==> src/rtl/cpu_types_pkg.sv <==
// Shared CPU types: data word, RAM handshake state and the memory
// arbiter grant state, plus a word-alignment helper for RAM addresses.
package cpu_types_pkg;

  typedef logic [31:0] word_t;

  typedef enum logic [1:0] {
    FREE   = 2'd0,
    BUSY   = 2'd1,
    ACCESS = 2'd2,
    ERROR  = 2'd3
  } ramstate_t;

  typedef enum logic [1:0] {
    IDLE   = 2'd0,
    DGRANT = 2'd1,
    IGRANT = 2'd2
  } arb_state_t;

  // Clear the n low address bits so the RAM only ever sees aligned words.
  function automatic word_t align_addr(input word_t a, input int unsigned n);
    word_t m;
    m = '1;
    m = m << n;
    return a & m;
  endfunction

endpackage

==> src/rtl/mem_arbiter_llsc.sv <==
// LL/SC link register for the memory arbiter (only used when LLSC_EN is
// defined). Tracks the address of the last load-linked and judges
// whether a store-conditional may proceed.
module llsc_link
  import cpu_types_pkg::*;
(
  input  logic  clk,
  input  logic  rst_n,
  input  logic  i_ren,
  input  logic  i_wen,
  input  logic  i_atomic,
  input  word_t i_addr,
  input  logic  i_done,
  output logic  o_sc_pass,
  output logic  o_sc_fail
);

  logic  r_link_valid;
  word_t r_link_addr;
  logic  w_is_ll;
  logic  w_is_sc;
  logic  w_match;

  // Write wins over read, so an atomic with both enables is an SC.
  always_comb begin
    w_is_sc   = i_wen & i_atomic;
    w_is_ll   = i_ren & ~i_wen & i_atomic;
    w_match   = r_link_valid && (r_link_addr == i_addr);
    o_sc_pass = w_is_sc & w_match;
    o_sc_fail = w_is_sc & ~w_match;
  end

  // Link update on every completed data access.
  always_ff @(posedge clk or negedge rst_n) begin
    if (!rst_n) begin
      r_link_valid <= 1'b0;
      r_link_addr  <= '0;
    end else if (i_done) begin
      if (w_is_ll) begin
        r_link_valid <= 1'b1;
        r_link_addr  <= i_addr;
      end else if (w_is_sc) begin
        if (w_match) r_link_valid <= 1'b0;
      end else if (i_wen && (i_addr == r_link_addr)) begin
        r_link_valid <= 1'b0;
      end
    end
  end

endmodule

==> src/rtl/mem_arbiter.sv <==
// Memory arbiter: shares one RAM port between instruction fetch and data
// access with a registered grant FSM and last-served fairness.
// Optional LL/SC support is built when the LLSC_EN macro is defined.
module mem_arbiter
  import cpu_types_pkg::*;
#(
  parameter int unsigned ADDR_ALIGN = 2
) (
  input  logic        CLK,
  input  logic        nRST,
  input  logic        iREN,
  input  logic [31:0] iaddr,
  output logic        iwait,
  output logic [31:0] iload,
  input  logic        dREN,
  input  logic        dWEN,
  input  logic        datomic,
  input  logic [31:0] daddr,
  input  logic [31:0] dstore,
  output logic        dwait,
  output logic [31:0] dload,
  output logic        ramREN,
  output logic        ramWEN,
  output logic [31:0] ramaddr,
  output logic [31:0] ramstore,
  input  logic [31:0] ramload,
  input  logic [1:0]  ramstate
);

  arb_state_t r_state;
  arb_state_t w_state_nxt;
  logic       r_last_d;
  logic       w_last_d_nxt;
  logic       w_dreq;
  logic       w_access;
  logic       w_ddone;
  logic       w_idone;
  logic       w_sc_pass;
  logic       w_sc_fail;

  assign w_dreq   = dREN | dWEN;
  assign w_access = (ramstate == ACCESS);

`ifdef LLSC_EN
  llsc_link u_llsc_link (
    .clk       (CLK),
    .rst_n     (nRST),
    .i_ren     (dREN),
    .i_wen     (dWEN),
    .i_atomic  (datomic),
    .i_addr    (daddr),
    .i_done    (w_ddone),
    .o_sc_pass (w_sc_pass),
    .o_sc_fail (w_sc_fail)
  );
`else
  logic w_unused_atomic;
  assign w_unused_atomic = datomic;
  assign w_sc_pass       = 1'b0;
  assign w_sc_fail       = 1'b0;
`endif

  // Grant state and last-served record.
  always_ff @(posedge CLK or negedge nRST) begin
    if (!nRST) begin
      r_state  <= IDLE;
      r_last_d <= 1'b0;
    end else begin
      r_state  <= w_state_nxt;
      r_last_d <= w_last_d_nxt;
    end
  end

  // Next grant: alternate on contention, release after every completion.
  always_comb begin
    w_state_nxt  = r_state;
    w_last_d_nxt = r_last_d;
    unique case (r_state)
      IDLE: begin
        if (w_dreq && iREN) w_state_nxt = r_last_d ? IGRANT : DGRANT;
        else if (w_dreq)    w_state_nxt = DGRANT;
        else if (iREN)      w_state_nxt = IGRANT;
      end
      DGRANT: begin
        if (!w_dreq) begin
          w_state_nxt = IDLE;
        end else if (w_ddone) begin
          w_state_nxt  = IDLE;
          w_last_d_nxt = 1'b1;
        end
      end
      IGRANT: begin
        if (!iREN) begin
          w_state_nxt = IDLE;
        end else if (w_idone) begin
          w_state_nxt  = IDLE;
          w_last_d_nxt = 1'b0;
        end
      end
      default: w_state_nxt = IDLE;
    endcase
  end

  // RAM drive, waits and load data for the granted port.
  // A failed SC completes at once without touching the RAM, regardless of ramstate.
  always_comb begin
    ramREN   = 1'b0;
    ramWEN   = 1'b0;
    ramaddr  = '0;
    ramstore = '0;
    iload    = '0;
    dload    = '0;
    iwait    = iREN;
    dwait    = w_dreq;
    w_ddone  = 1'b0;
    w_idone  = 1'b0;
    unique case (r_state)
      DGRANT: begin
        if (w_dreq) begin
          ramaddr  = align_addr(daddr, ADDR_ALIGN);
          ramstore = dstore;
          ramREN   = dREN & ~dWEN;
          ramWEN   = dWEN & ~w_sc_fail;
          if (w_sc_fail) begin
            w_ddone = 1'b1;
            dwait   = 1'b0;
          end else if (w_access) begin
            w_ddone = 1'b1;
            dwait   = 1'b0;
            dload   = w_sc_pass ? 32'd1 : ramload;
          end
        end
      end
      IGRANT: begin
        if (iREN) begin
          ramaddr = align_addr(iaddr, ADDR_ALIGN);
          ramREN  = 1'b1;
          if (w_access) begin
            w_idone = 1'b1;
            iwait   = 1'b0;
            iload   = ramload;
          end
        end
      end
      default: ;
    endcase
  end

endmodule
==> config.mk <==
export PLATFORM = ihp-sg13g2
export DESIGN_NAME = mem_arbiter
export DESIGN_NICKNAME = d
export VERILOG_FILES = /design/src/rtl/cpu_types_pkg.sv /design/src/rtl/mem_arbiter_llsc.sv /design/src/rtl/mem_arbiter.sv
export SDC_FILE = /design/constraint.sdc
export NUM_CORES = 1
export LEC_CHECK = 0
export BUFFER_PORTS_ARGS = -buffer_cell sg13g2_buf_2
export CAP_MARGIN = 20
export CORE_ASPECT_RATIO = 1.25
export CORE_UTILIZATION = 31
export CTS_CLUSTER_DIAMETER = 60
export CTS_CLUSTER_SIZE = 6
export DETAILED_ROUTE_END_ITERATION = 12
export PLACE_DENSITY = 0.92
export REMOVE_ABC_BUFFERS = 1
export SYNTH_ARGS = -nofsm -noshare
export SYNTH_HDL_FRONTEND = slang
export SYNTH_SLANG_ARGS = --single-unit
==> constraint.sdc <==
create_clock -name CLK -period 2 [get_ports CLK]
set_clock_uncertainty 0.05 [all_clocks]
set_input_delay 0.5 -clock CLK [delete_from_list [all_inputs] [get_ports CLK]]
set_output_delay 0.5 -clock CLK [all_outputs]
set_load 0.005 [all_outputs]
==> results of run 1 <==
==> cells in the mapped netlist <==
library cell	count
inv_1	33
dfrbpq_1	3
a21oi_1	2
nor3_2	1
nand2_1	1
nand3b_1	1
nor2_1	36
and2_1	96
a21o_1	30
nor3_1	2
tielo	1
nor4_1	1
o21ai_1	2
buf_2	10
buf_1	6
nor2_2	1
nand2b_1	1
buf_8	3
nand2b_2	2
==> registers in the layout (all words and copies together), names as in the netlist <==
signal and cells:
r_last_d 1, r_state 2
==> cells by family (layout without fill, tap and decap cells) <==
kind of cell / after synthesis / after routing / synth area share, %
DFF: 3 / 3 / 6.672
other: 1 / 2 / 0.3295
and+or+nand+nor: 142 / 142 / 56.59
AOI/OAI and AO/OA: 34 / 34 / 18.95
buffers and inverters: 52 / 327 / 17.46
==> where the power goes <==
group / internal [uW] / switching, uW
logic: 435 / 353
clock network: 56.0 / 26.8
registers: 117 / 17.8
total: 608 / 397
==> per-stage QoR <==
stage / util (%) / instances / cell area, um2 / setup TNS (ns) / worst slack, ns
3_5_place_dp: 67.98 / 504 / 4618 / 0 / 0.1210
5_1_grt: 68.70 / 508 / 4667 / 0 / 0.03210
4_1_cts: 68.70 / 508 / 4667 / 0 / 0.1159
6_report: 68.70 / 508 / 4667 / 0 / 0.1270
2_1_floorplan: - / 214 / 2005 / -39.55 / -0.4565
3_3_place_gp: 67.98 / 504 / 4618 / 0 / 0.1401
==> critical path, cell delays in order <==
cell,delay [ns]
buf_2,0.06
nand3b_1,0.13
buf_4,0.13
buf_2,0.11
buf_1,0.15
nor2_1,0.08
a21o_1,0.09
buf_2,0.08
==> metal layers <==
metal	vias up	global-route usage, %
Metal3	40	21.79
Metal2	984	24.62
Metal5	-	0
Metal4	0	0
Metal1	1239	-
==> cell type report <==
type | instances | area share [%]
Clock inverter | 1 | 0.1166
Tie cell | 2 | 0.3110
Multi-Input combinational cell | 176 | 35.65
Clock buffer | 3 | 0.9331
Inverter | 33 | 3.849
Sequential cell | 3 | 3.149
Timing Repair Buffer | 290 | 55.99
==> worst max-delay path by stage <==
stage	startpoint	endpoint
after floorplan	dWEN	ramaddr[10]
after global placement	iREN	ramaddr[28]
after detailed placement	iREN	ramaddr[30]
after CTS	iREN	ramaddr[30]
after global routing	iREN	ramaddr[17]
final	iREN	ramaddr[30]
==> metrics, run 1 <==
Total Power 1006 uW; hold endpoint r_state[0]; vias per inst 4.455; register area 147.0 um2; DRT Metal2 WL 5253 um; ratio of cells with drive above 1 in the final layout 53.74%; H-tree Lvls 1; n_taps 0; RSZ-0062 raised after global routing no; total track usage 11.54%; post-CTS sizing 0; leading cell type in the layout, fill and taps excluded buf_2; critical-path maximum fanout 8; multi-input logic area 0.001664 mm2; worst rel slew slack 93.25%; worst r2r src r_state[1]; CP Launch Type primary input; top sig layer Metal4; number of max-cap violations 0; CTS max path bufs 2; die height 129.2 um; pin count of the biggest net entering global routing 9; grt total ovfl 0; Post-CTS Hold Fix Bufs 0; Yosys top cell area share 39.54%; I/O pins 268; most frequent cells in the layout buf_2 (263), and2_1 (96), nor2_1 (36), inv_1 (34), a21o_1 (30); Mapped Cells 232; total setup buffers inserted after CTS 0; Port-buffer cells 260; first-pass detailed-route iteration total 4; worst r2r dst r_last_d; Via Count 2263; clock sinks 3; CTS Buf Count 3; final hold vios 0; worst min path class register to register; Net count, final 645; largest cells by area after synthesis and2_1 (40%), a21o_1 (17%), nor2_1 (12%); number of global-route vias before repair 2206; status complete, no violations; Crit. End Element primary output; # diodes 0; CTS tree built; share of the clock period used by the worst path 93.65%; pwr/cell area 215.5 mW/mm2; WP data arrival 1.32 ns; Die Span X 110.4 um; Clk pin slew, worst setup/hold paths 0.03 ns; hold_ws 0.2789 ns; # DRC 0; hold path depth 1; sequential share of the synthesized area 6.672%; GPL Wtd Cong 0.6303; initial antenna violation count 0; drt wl/cell 24.82 um; fin crit period 1.873 ns; Yosys reg bits 3; Peak VDD IR 2.699 mV; filler cell count 352; Leakage 0.1766 uW; worst skew pair latency 0.16 ns; root buf cell buf_4; r2r worst-path depth 5; row count 24; required time worst endpoint 1.45 ns; cell taking the most area after synthesis and2_1; Metal4 WL 228 um; Setup CP Type primary input to primary output; Iter 0 DRT Violations 139; Routed Antenna Nets 0; final wirelength 12610 um; DIE AREA 0.01427 mm2; Synth cell types 19; first-pass GRT wire length 17240 um; Area Overhead vs Synth 111.9%; post-DP HPWL 11720 um; initial core utilization 32.43%; highest achievable clock rate 0.5339 GHz; Post-Synthesis Cell Area 0.002203 mm2; max-slew violation count 0; Synth Warn # 1; core region area 0.006793 mm2; pins over their fanout limit 0; Avg Cell Area, Syn 9.494 um2; routed length on Metal3 7127 um; Tightest Pin Transition 0.1692 ns; R2R setup slack 0.95 ns; Finish-stage setup viols 0; hold wc startpoint r_state[1]
Note: power is estimated with default switching activity, not from simulation.
==> run 2, diff against run 1 <==
--- a/config.mk
+++ b/config.mk
@@ -8,6 +8,7 @@
 export BUFFER_PORTS_ARGS = -buffer_cell sg13g2_buf_2
 export CAP_MARGIN = 20
 export CORE_ASPECT_RATIO = 1.25
+export CORE_MARGIN = 17
 export CORE_UTILIZATION = 31
 export CTS_CLUSTER_DIAMETER = 60
 export CTS_CLUSTER_SIZE = 6
==> constraint.sdc (replaced) <==
create_clock -name CLK -period 2.18 [get_ports CLK]
set_clock_uncertainty 0.05 [all_clocks]
set_input_delay 0.545 -clock CLK [delete_from_list [all_inputs] [get_ports CLK]]
set_output_delay 0.545 -clock CLK [all_outputs]
set_load 0.005 [all_outputs]
==> metrics, run 2 (synthesis gave the netlist of run 1 again) <==
RSZ-0062 raised after global routing no; number of global-route vias before repair 2201 (-0.23%); number of max-cap violations 0 (unchanged); I/O pins 268 (unchanged); pin count of the biggest net entering global routing 9 (unchanged); grt total ovfl 0 (unchanged); global routing usage on Metal3 22.00% (+0.20 points); Slowest-stage cell, CP nor2_2; hold path depth 1 (unchanged); final core occ 68.14% (-0.56 points); initial antenna violation count 0 (unchanged); drt wl/cell 24.70 um (-0.48%); GR Util Metal4 0% (unchanged); DIE AREA 0.01403 mm2 (-1.7%); Peak VDD IR 1.818 mV (-33%); core region area 0.006793 mm2 (unchanged); Area Overhead vs Synth 110.1%; r2r worst-path depth 5 (unchanged); dpl cells 503 (-0.20%); Setup CP Type primary input to primary output; GPL Wtd Cong 0.6362 (+0.94%); Tightest Pin Transition 0.1989 ns (+0.02972 ns); hold endpoint r_state[0]; Finish-stage setup viols 0 (unchanged); Crit. End Element primary output; pwr/cell area 195.9 mW/mm2 (-9.1%); die height 128.2 um (-0.77%); Top Registers r_state x2, r_last_d x1; Iter 0 DRT Violations 146 (+5.0%); cell class contributing the biggest share of worst-path delay buffers and inverters; setup TNS 0 ns (unchanged); worst min path class register to register; critical-path maximum fanout 7 (-1); post-DP HPWL 11590 um (-1.1%); max reg flops 2 (unchanged); CP Cell Sequence buf_2 > nand3b_1 > nor2_2 > buf_1 > buf_2 > and2_1 > buf_2; CP most frequent cell buf_2; filler cell count 374 (+6.3%); worst rel slew slack 92.07% (-1.2 points); clock sinks 3 (unchanged); CP Launch Type primary input; final wirelength 12530 um (-0.67%); DRT Metal2 WL 5370 um (+2.2%); multi-input logic area 0.001664 mm2 (unchanged); CTS Buf Count 3 (unchanged); total setup buffers inserted after CTS 0 (unchanged); post-CTS sizing 0 (unchanged); worst skew pair latency 0.15 ns (about the same); max-slew violation count 0 (unchanged); H-tree Lvls 1 (unchanged); GR peak layer Metal2; pins over their fanout limit 0 (unchanged); hold_ws 0.2660 ns (-0.01288 ns); fin crit period 2.020 ns; first-pass detailed-route iteration total 4 (unchanged); Routed Antenna Nets 0 (unchanged); worst r2r dst r_last_d; # diodes 0 (unchanged); root buf cell buf_4; share of the clock period used by the worst path 92.68%; required time worst endpoint 1.58 ns (+0.13 ns); leading cell type in the layout, fill and taps excluded buf_2; initial core utilization 32.43% (unchanged); non-filler cells, final 507 (-0.20%); CTS tree built; hold wc startpoint r_state[1]; Crit path buffers/inverters 4 (-1); WP data arrival 1.43 ns (+0.11 ns); ratio of cells with drive above 1 in the final layout 53.25% (-0.49 points); row count 24 (unchanged); final hold vios 0 (unchanged); Net count, final 644 (-0.16%); Port-buffer cells 260 (unchanged); CTS max path bufs 2 (unchanged); register area 147.0 um2 (unchanged); R2R setup slack 1.20 ns (+0.25 ns); Metal4 WL 215 um (-5.7%); Clk pin slew, worst setup/hold paths 0.03 ns (about the same); Metal2 Usage GRT 25.80% (+1.2 points); vias per inst 4.438 (-0.38%); most frequent cells in the layout buf_2 (263), and2_1 (96), nor2_1 (36), inv_1 (34), a21o_1 (30); routed length on Metal3 6940 um (-2.6%); Leakage 0.1734 uW (-1.8%); worst r2r src r_state[1]; status complete, no violations; Die Span X 109.4 um (-0.91%); Post-CTS Hold Fix Bufs 0 (unchanged); first-pass GRT wire length 17380 um (+0.84%); # DRC 0 (unchanged); total track usage 11.84% (+0.30 points); largest reg by FF count r_state; highest achievable clock rate 0.4950 GHz; Via Count 2250 (-0.57%); n_taps 0 (unchanged); worst stage delay on the critical path 0.17 ns (+0.02 ns)
-- run 2: changes by cell type in the layout (fill, tap and decap cells not counted), sizes merged --
cell and change:
buf -1
-- run 2: through the flow --
stage / instance area (um2) / worst slack, ns / power [uW]
2_1_floorplan: 2005 / -0.3665 / 415.1
3_3_place_gp: 4580 / 0.1802 / 812.8
3_5_place_dp: 4580 / 0.1728 / 835.0
4_1_cts: 4629 / 0.1656 / 909.3
5_1_grt: 4629 / 0.07377 / 977.9
6_report: 4629 / 0.1596 / 906.9
-- run 2: how the worst max path moves through the flow --
stage                        endpoint  start  depth (start not counted)
after global routing        iload[10]   iREN                          7
after CTS                    iload[9]   iREN                          7
after detailed placement     iload[9]   iREN                          7
after global placement    ramaddr[19]   dWEN                          7
final                        iload[9]   iREN                          7
after floorplan           ramaddr[10]   dWEN                          3
-- run 2: cell type report --
type | count | area share (%)
repair buffers | 289 | 55.63
clock inverters | 1 | 0.1176
multi-input cells | 176 | 35.95
tie cells | 2 | 0.3136
clock buffers | 3 | 0.9408
flip-flops and latches | 3 | 3.175
inverters | 33 | 3.881
-- run 2: power breakdown --
group,switching (uW),total [uW],internal (uW)
clock network,18.8,70.2,51.3
registers,16.9,124,107
logic,323,713,389
-- run 2: metal layers --
metal	vias up	share of wire [%]
Metal5	-	0
Metal4	0	1.7
Metal3	51	55
Metal2	960	43
Metal1	1239	-
-- run 2: worst register-to-register path, delay by kind of cell, from the launching register on --
kind / cells / stage delay (ns)
AND/OR/NAND/NOR: 3 / 0.33
buffers and inverters: 2 / 0.28
flip-flops: 1 / 0.21
==> run 3, diff against run 2 <==
--- a/config.mk
+++ b/config.mk
@@ -9,11 +9,11 @@
 export CAP_MARGIN = 20
 export CORE_ASPECT_RATIO = 1.25
 export CORE_MARGIN = 17
-export CORE_UTILIZATION = 31
+export CORE_UTILIZATION = 29
 export CTS_CLUSTER_DIAMETER = 60
 export CTS_CLUSTER_SIZE = 6
 export DETAILED_ROUTE_END_ITERATION = 12
-export PLACE_DENSITY = 0.92
+export PLACE_DENSITY = 0.87
 export REMOVE_ABC_BUFFERS = 1
 export SYNTH_ARGS = -nofsm -noshare
 export SYNTH_HDL_FRONTEND = slang
==> constraint.sdc (replaced) <==
create_clock -name CLK -period 2.06 [get_ports CLK]
set_clock_uncertainty 0.05 [all_clocks]
set_input_delay 0.515 -clock CLK [delete_from_list [all_inputs] [get_ports CLK]]
set_output_delay 0.515 -clock CLK [all_outputs]
set_load 0.005 [all_outputs]
==> metrics, run 3 (synthesis gave the netlist of run 1 again) <==
status complete, no violations; Crit. End Element primary output; Clk pin slew, worst setup/hold paths 0.03 ns (about the same); Top Registers r_state x2, r_last_d x1; ratio of cells with drive above 1 in the final layout 52.94% (-0.31 points); max-slew violation count 0 (unchanged); core region area 0.007303 mm2 (+7.5%); Post-CTS Hold Fix Bufs 0 (unchanged); n_taps 0 (unchanged); Total Power 989.7 uW (+9.1%); WP data arrival 1.34 ns (-0.09 ns); row count 25 (+4.2%); worst r2r src r_state[0]; critical-path maximum fanout 8 (+1); # DRC 0 (unchanged); Leakage 0.2042 uW (+18%); Port-buffer cells 260 (unchanged); first-pass GRT wire length 17640 um (+1.5%); filler cell count 413 (+10%); vias per inst 4.433 (-0.10%); post-DP HPWL 11910 um (+2.8%); Setup crit start dWEN; root buf cell buf_4; CTS tree built; total track usage 11.10% (-0.75 points); worst rel slew slack 93.60% (+1.5 points); r2r worst-path depth 5 (unchanged); highest achievable clock rate 0.5254 GHz; DIE AREA 0.01471 mm2 (+4.9%); hold wc startpoint r_state[1]; pins over their fanout limit 0 (unchanged); multi-input logic area 0.001664 mm2 (unchanged); first-pass detailed-route iteration total 4 (unchanged); R2R setup slack 1.05 ns (-0.15 ns); Die Span X 112.0 um (+2.3%); share of the clock period used by the worst path 92.40%; Area Overhead vs Synth 112.4%; final hold vios 0 (unchanged); initial core utilization 30.16% (-2.3 points); initial antenna violation count 0 (unchanged); Iter 0 DRT Violations 117 (-20%); number of max-cap violations 0 (unchanged); dpl cells 506 (+0.60%); CTS max path bufs 2 (unchanged); post-CTS sizing 0 (unchanged); register area 147.0 um2 (unchanged); largest reg by FF count r_state; H-tree Lvls 1 (unchanged); required time worst endpoint 1.49 ns (-0.09 ns); CP Launch Type primary input; Net count, final 647 (+0.47%); worst skew pair latency 0.15 ns (about the same); Via Count 2261 (+0.49%); Finish-stage setup viols 0 (unchanged); final wirelength 12770 um (+1.9%); fin crit period 1.903 ns; I/O pins 268 (unchanged); Routed Antenna Nets 0 (unchanged); drt wl/cell 25.03 um (+1.3%); most frequent cells in the layout buf_2 (261), and2_1 (96), nor2_1 (36), inv_1 (34), a21o_1 (30); Peak VDD IR 3.841 mV (+110%); Tightest Pin Transition 0.1605 ns (-0.03844 ns); clock sinks 3 (unchanged); max reg flops 2 (unchanged); leading cell type in the layout, fill and taps excluded buf_2; non-filler cells, final 510 (+0.59%); pwr/cell area 211.5 mW/mm2 (+7.9%); worst min path class register to register; number of global-route vias before repair 2265 (+2.9%); RSZ-0062 raised after global routing no; hold path depth 1 (unchanged); total setup buffers inserted after CTS 0 (unchanged); worst r2r dst r_last_d; grt total ovfl 0 (unchanged); # diodes 0 (unchanged); pin count of the biggest net entering global routing 9 (unchanged); setup TNS 0 ns (unchanged); CTS Buf Count 3 (unchanged); hold endpoint r_state[0]; GPL Wtd Cong 0.6197 (-2.6%); die height 131.4 um (+2.5%); Setup CP Type primary input to primary output
## run 3: cell types whose count changed in the layout (fill, tap and decap cells not counted)
cell | before | now
buf_8 | 0 | 2
buf_1 | 26 | 29
buf_2 | 263 | 261
## run 3: how the worst max path moves through the flow
stage,slack [ns],depth (start not counted),endpoint
floorplan,-0.43,3,ramaddr[10]
global placement,0.18,7,dload[12]
detailed placement,0.16,9,ramstore[16]
CTS,0.16,9,ramstore[16]
global route,0.06,9,ramstore[16]
finish,0.16,9,ramstore[25]
## run 3: critical path: stages
cell	delay, ns
buf_2	0.06
nor2_1	0.06
nor2_1	0.12
buf_8	0.12
buf_1	0.07
buf_1	0.14
buf_1	0.10
and2_1	0.09
buf_2	0.08
## run 3: layout make-up
cell class	count	area share, %
Multi-Input combinational cell	176	35.56
Sequential cell	3	3.141
Tie cell	2	0.3102
Inverter	33	3.839
Clock buffer	3	0.9306
Timing Repair Buffer	292	56.11
Clock inverter	1	0.1163
## run 3: metal layers
metal,vias up,wire [um],global-route usage (%)
Metal1,1242,-,-
Metal4,0,118,0
Metal3,25,6982,20.49
Metal2,994,5666,24.14
Metal5,-,0,0
## run 3: report_power, final
part	internal (uW)	switching [uW]
logic	432	356
clock network	54.2	18.1
registers	113	16.3
## run 3: stage by stage
| step | hold slack [ns] | util [%] | instance area (um2) | worst slack (ns) |
|---|---|---|---|---|
| 5_1_grt | 0.2797 | 64.07 | 4679 | 0.06325 |
| 3_5_place_dp | 0.2501 | 63.40 | 4630 | 0.1597 |
| 4_1_cts | 0.2590 | 64.07 | 4679 | 0.1577 |
| 2_1_floorplan | 0.2220 | - | 2005 | -0.4265 |
| 3_3_place_gp | 0.2428 | 63.30 | 4623 | 0.1804 |
| 6_report | 0.2569 | 64.07 | 4679 | 0.1566 |
